===== src/rtl/alu_share_arb.sv =====
// alu_share_arb: one integer ALU shared by two requesters. Round-robin grant,
// a single operation in flight, and a registered, tagged response channel
// with valid/ready backpressure.
module alu_share_arb #(
    parameter int unsigned XLEN = 32,
    parameter int unsigned OPW  = 4
) (
    input  logic            clk,
    input  logic            rst_n,
    input  logic            req0_valid_i,
    output logic            req0_ready_o,
    input  logic [OPW-1:0]  req0_op_i,
    input  logic [XLEN-1:0] req0_rs1_i,
    input  logic [XLEN-1:0] req0_rs2_i,
    input  logic            req1_valid_i,
    output logic            req1_ready_o,
    input  logic [OPW-1:0]  req1_op_i,
    input  logic [XLEN-1:0] req1_rs1_i,
    input  logic [XLEN-1:0] req1_rs2_i,
    output logic            rsp_valid_o,
    input  logic            rsp_ready_i,
    output logic            rsp_id_o,
    output logic [XLEN-1:0] rsp_rd_o,
    output logic            rsp_err_o,
    output logic            busy_o
);

    localparam int unsigned ShW = $clog2(XLEN);

    localparam logic [1:0] StIdle = 2'd0;
    localparam logic [1:0] StExec = 2'd1;
    localparam logic [1:0] StResp = 2'd2;

    localparam logic [OPW-1:0] OpAdd  = OPW'(0);
    localparam logic [OPW-1:0] OpSub  = OPW'(1);
    localparam logic [OPW-1:0] OpSlt  = OPW'(2);
    localparam logic [OPW-1:0] OpSltu = OPW'(3);
    localparam logic [OPW-1:0] OpAnd  = OPW'(4);
    localparam logic [OPW-1:0] OpOr   = OPW'(5);
    localparam logic [OPW-1:0] OpXor  = OPW'(6);
    localparam logic [OPW-1:0] OpSll  = OPW'(7);
    localparam logic [OPW-1:0] OpSrl  = OPW'(8);
    localparam logic [OPW-1:0] OpSra  = OPW'(9);

    logic [1:0]      state_q, state_d;
    logic            rr_ptr_q;
    logic [OPW-1:0]  op_q;
    logic [XLEN-1:0] rs1_q, rs2_q;
    logic            id_q;
    logic            rsp_valid_q;
    logic            rsp_id_q;
    logic [XLEN-1:0] rsp_rd_q;
    logic            rsp_err_q;

    logic            idle;
    logic            any_valid;
    logic            grant;
    logic            hs;
    logic [ShW-1:0]  shamt;
    logic [XLEN-1:0] alu_res;
    logic            alu_err;

    // Grant selection: lone requester wins, contention resolved by rr_ptr.
    always_comb begin
        idle      = (state_q == StIdle);
        any_valid = req0_valid_i | req1_valid_i;
        grant     = 1'b0;
        if (req0_valid_i && req1_valid_i) begin
            grant = rr_ptr_q;
        end else if (req1_valid_i) begin
            grant = 1'b1;
        end
        hs           = idle & any_valid;
        req0_ready_o = hs & ~grant;
        req1_ready_o = hs & grant;
    end

    // FSM next state: IDLE -> EXEC -> RESP -> IDLE (held until consumer takes it).
    always_comb begin
        state_d = state_q;
        unique case (state_q)
            StIdle:  if (hs) state_d = StExec;
            StExec:  state_d = StResp;
            StResp:  if (rsp_ready_i) state_d = StIdle;
            default: state_d = StIdle;
        endcase
    end

    // ALU datapath on the latched operands; codes 10-15 flag an error with zero result.
    always_comb begin
        alu_res = '0;
        alu_err = 1'b0;
        shamt   = rs2_q[ShW-1:0];
        case (op_q)
            OpAdd:   alu_res = rs1_q + rs2_q;
            OpSub:   alu_res = rs1_q - rs2_q;
            OpSlt:   alu_res = {{(XLEN-1){1'b0}}, ($signed(rs1_q) < $signed(rs2_q))};
            OpSltu:  alu_res = {{(XLEN-1){1'b0}}, (rs1_q < rs2_q)};
            OpAnd:   alu_res = rs1_q & rs2_q;
            OpOr:    alu_res = rs1_q | rs2_q;
            OpXor:   alu_res = rs1_q ^ rs2_q;
            OpSll:   alu_res = rs1_q << shamt;
            OpSrl:   alu_res = rs1_q >> shamt;
            OpSra:   alu_res = XLEN'($signed(rs1_q) >>> shamt);
            default: alu_err = 1'b1;
        endcase
    end

    // State, operand capture on handshake, and registered response.
    always_ff @(posedge clk or negedge rst_n) begin
        if (!rst_n) begin
            state_q     <= StIdle;
            rr_ptr_q    <= 1'b0;
            op_q        <= '0;
            rs1_q       <= '0;
            rs2_q       <= '0;
            id_q        <= 1'b0;
            rsp_valid_q <= 1'b0;
            rsp_id_q    <= 1'b0;
            rsp_rd_q    <= '0;
            rsp_err_q   <= 1'b0;
        end else begin
            state_q <= state_d;
            if (hs) begin
                op_q     <= grant ? req1_op_i  : req0_op_i;
                rs1_q    <= grant ? req1_rs1_i : req0_rs1_i;
                rs2_q    <= grant ? req1_rs2_i : req0_rs2_i;
                id_q     <= grant;
                // Favour the other requester next time.
                rr_ptr_q <= ~grant;
            end
            if (state_q == StExec) begin
                rsp_valid_q <= 1'b1;
                rsp_id_q    <= id_q;
                rsp_rd_q    <= alu_res;
                rsp_err_q   <= alu_err;
            end else if (state_q == StResp && rsp_ready_i) begin
                rsp_valid_q <= 1'b0;
            end
        end
    end

    assign rsp_valid_o = rsp_valid_q;
    assign rsp_id_o    = rsp_id_q;
    assign rsp_rd_o    = rsp_rd_q;
    assign rsp_err_o   = rsp_err_q;
    assign busy_o      = (state_q != StIdle);

endmodule


===== config.mk =====
export PLATFORM = ihp-sg13g2
export DESIGN_NAME = alu_share_arb
export DESIGN_NICKNAME = d
export VERILOG_FILES = /design/src/rtl/alu_share_arb.sv
export SDC_FILE = /design/constraint.sdc
export NUM_CORES = 1
export LEC_CHECK = 0
export BUFFER_PORTS_ARGS = -buffer_cell sg13g2_buf_2
export CELL_PAD_IN_SITES_DETAIL_PLACEMENT = 1
export CELL_PAD_IN_SITES_GLOBAL_PLACEMENT = 1
export CORE_MARGIN = 25
export CORE_UTILIZATION = 45
export CTS_CLUSTER_DIAMETER = 120
export CTS_CLUSTER_SIZE = 8
export DETAILED_ROUTE_END_ITERATION = 10
export PLACE_DENSITY_LB_ADDON = 0.05
export SKIP_CTS_REPAIR_TIMING = 1
export SYNTH_ARGS = -nofsm -noshare
export SYNTH_HDL_FRONTEND = slang
export SYNTH_SLANG_ARGS = --single-unit

===== constraint.sdc =====
create_clock -name clk -period 3.9 [get_ports clk]
set_input_delay 0.78 -clock clk [delete_from_list [all_inputs] [get_ports clk]]
set_output_delay 0.78 -clock clk [all_outputs]
set_load 0.01 [all_outputs]

==> results.md <==
* Count of buffers inserted at the top-level ports at 178
* Average detailed-routed wire length per instance at 37.6 um
* Maximum Capacitance Violations at 0
* Number of well taps at 0
* Required arrival time at the worst endpoint at 4.09 ns
* Final setup violation count at 0
* CTS HTree Levels at 4
* Post-DR vias/cell at 7.05
* Top cell by count, worst path: sg13g2_a221oi_1
* Synth warnings at 1
* Main area contributors after synthesis: sg13g2_dfrbpq_1 (24%), sg13g2_mux2_1 (11%), sg13g2_o21ai_1 (9.4%)
* Maximum number of pins on one net before global-route repair at 17
* Flop and latch count out of synthesis at 107
* Post-synth top area cell: sg13g2_dfrbpq_1
* Maximum clock path buffer count at 2
* Synthesized area per cell at 12.0 um2
* Most used cells in the layout excluding fill and tap cells: sg13g2_nor2_1 (276), sg13g2_o21ai_1 (226), sg13g2_a21oi_1 (201)
* Data arrival time at the worst-slack endpoint at 3.32 ns
* Worst-path clk slew at 0.03 ns
* Crit path capture type: flip-flop
* Overall routed net length at 75.1 mm
* Core Footprint at 0.0474 mm2
* Chip width at 271 um
* Number of buffers inserted during clock tree synthesis at 17
* Register-to-register setup slack at 0.77 ns
* Achievable Freq at 320 MHz
* Relative slew margins at 0.748
* Portion of the clock cycle consumed by the worst path in the final layout at 0.802
* Time the final worst path needs with I/O delays and setup at 3.13 ns
* Startpoint-to-endpoint class of the critical path: flip-flop to flip-flop
* Gr ovfl total at 0
* Transition at the pin with the smallest max-transition slack at 0.632 ns
* Number of distinct library cells after synthesis at 37
* Die height at 271 um
* TritonCTS Sinks at 107
* Setup repair after global routing missed its margin: no
* Starting density of the core at 0.463
* HPWL reported at the end of detailed placement at 63.0 mm
* Result of the run: finished, violations left
* CP Max Fanout at 8
* Global-route usage over all layers at 0.133
* Synthesized cell area at 0.0219 mm2
* Number of primary I/O pins at 179
* Source-to-sink clock delay at the later pin of the worst-skew pair at 0.32 ns
* Sequential share of the synthesized area at 0.239
* Routed length on Metal4 at 3.09 mm
* Ant diodes at 0
* Area overhead of the layout relative to synthesis at 8.54%
* Final estimated routing congestion in global placement at 0.586
* Hold path startpoint: rsp_rd_o[5]
* Net total in the final layout at 2137
* Proportion of layout cells with a drive suffix above 1 at 0.108
* Min-delay worst type: flip-flop to flip-flop
* Routed Metal3 length at 37.7 mm
* Reg-to-reg critical path startpoint: rs2_q[2]
* Most common flop cell mapped by yosys: sg13g2_dfrbpq_1
* Root cell of the clock tree: sg13g2_buf_8
* Violations in the final reports: fanout limit
* DRT antenna net count at 0
* Cell count after synthesis at 1827
* First-pass iteration count of the detailed router at 5
* Crit path from: rs2_q[2]
* Top Family by Delay on Critical Path: compound AO/OA/AOI/OAI gates
* Final Hold Viols at 0
* Share of Yosys cell area claimed by the top area cell type at 0.239
* Kind of start point of the critical path: flip-flop
* Most common cell after layout, fill and taps aside: sg13g2_nor2_1
* Critical path, cell by cell: buf_1, buf_1, nor2_1, a221oi_1, a21oi_1, nor3_2, o21ai_1, nand4_1, a221oi_1, a221oi_1, a21oi_2, o21ai_1, a221oi_1, nand2b_2, a221oi_1, or3_1, a21o_1, a22oi_1
* Via count of the first global-routing pass at 14500
* Number of buffers and inverters on the critical path at 2
* CTS tree: done
* Total negative slack at 0 ns
* Crit-path max cell delay at 0.26 ns
* Metal2 Wirelength at 34.2 mm
* Number of max-slew violations in the final report at 0
* Number of nets produced by synthesis at 1968
* Initial antenna violation count at 0
* Vias after detailed routing at 14100
* Die Area at 0.0733 mm2
* Final routed DRC violation total at 0
* Row Count at 57
* Violation count after the first detailed-routing iteration at 945
* Worst clock skew at 0.0209 ns
* Max-fanout violation count at 1
* CP max-delay cell: sg13g2_a221oi_1
* Wire length of the first global-routing pass at 110 mm
-- registers in the layout (all words and copies together), names as in the netlist --
signal and count:
rsp_rd_o 32, rs1_q 32, rsp_valid_o 1, rr_ptr_q 1, rs2_q 32, rsp_err_o 1, op_q 4, rsp_id_o 1
id_q 1, state_q 2
-- cell families after synthesis --
logic type / synth area share
and+or+nand+nor: 0.233
AOI/OAI and AO/OA: 0.268
xor gates and xnor gates: 0.0358
buffers and inverters: 0.113
muxes: 0.112
DFF: 0.239
-- per-layer routing --
layer | part of all wire | track usage
Metal4 | 0.041 | 0.00283
Metal2 | 0.46 | 0.293
Metal5 | 0.0014 | 0
Metal3 | 0.50 | 0.239
-- worst reg2reg max path: stages, from the launching register on --
cell	delay, ns
sg13g2_dfrbpq_1	0.21
sg13g2_buf_1	0.16
sg13g2_buf_1	0.20
sg13g2_nor2_1	0.14
sg13g2_a221oi_1	0.07
sg13g2_a21oi_1	0.18
sg13g2_nor3_2	0.10
sg13g2_o21ai_1	0.17
sg13g2_nand4_1	0.16
sg13g2_a221oi_1	0.25
sg13g2_a221oi_1	0.26
sg13g2_a21oi_2	0.13
sg13g2_o21ai_1	0.10
sg13g2_a221oi_1	0.25
sg13g2_nand2b_2	0.17
sg13g2_a221oi_1	0.09
sg13g2_or3_1	0.17
sg13g2_a21o_1	0.12
sg13g2_a22oi_1	0.07
-- final cells by class --
cell class,instances,area (um2)
sequential,107,5240
clock buffer,17,749
timing repair buffer,369,3000
multi-input combinational,1407,14200
clock inverter,5,27.2
inverter,94,555
fill,3600,23600
-- stage by stage --
stage	setup slack (ns)	utilization	cells	hold WS [ns]	instance area, um2
2_1_floorplan	1.42	-	1827	0.288	21900
3_3_place_gp	0.972	0.486	1977	0.276	23000
3_5_place_dp	0.852	0.486	1977	0.278	23000
4_1_cts	0.847	0.502	1999	0.289	23800
5_1_grt	0.562	0.502	1999	0.305	23800
6_report	0.772	0.502	1999	0.284	23800
-- synth_stat cells (all sizes together) (24+ instances only) --
library cell / number
nor2: 276
o21ai: 226
buf: 219
a21oi: 205
nand2: 144
mux2: 133
dfrbpq: 107
inv: 94
a22oi: 77
a221oi: 55
nor3: 44
nand3: 41
and2: 39
xnor2: 39
a21o: 24
-- worst paths after layout --
path | to | cells past startpoint
min in group asynchronous | state_q[1] | 1
hold reg to reg | rsp_rd_o[5] | 2
setup reg to reg | rsp_rd_o[26] | 18
max in group asynchronous | rs1_q[28] | 5
hold / removal | rsp_rd_o[5] | 2
setup / recovery | rsp_rd_o[26] | 18
Power is not shown: default switching activity piles up to over one toggle a cycle in this logic, so the estimate is an artifact.
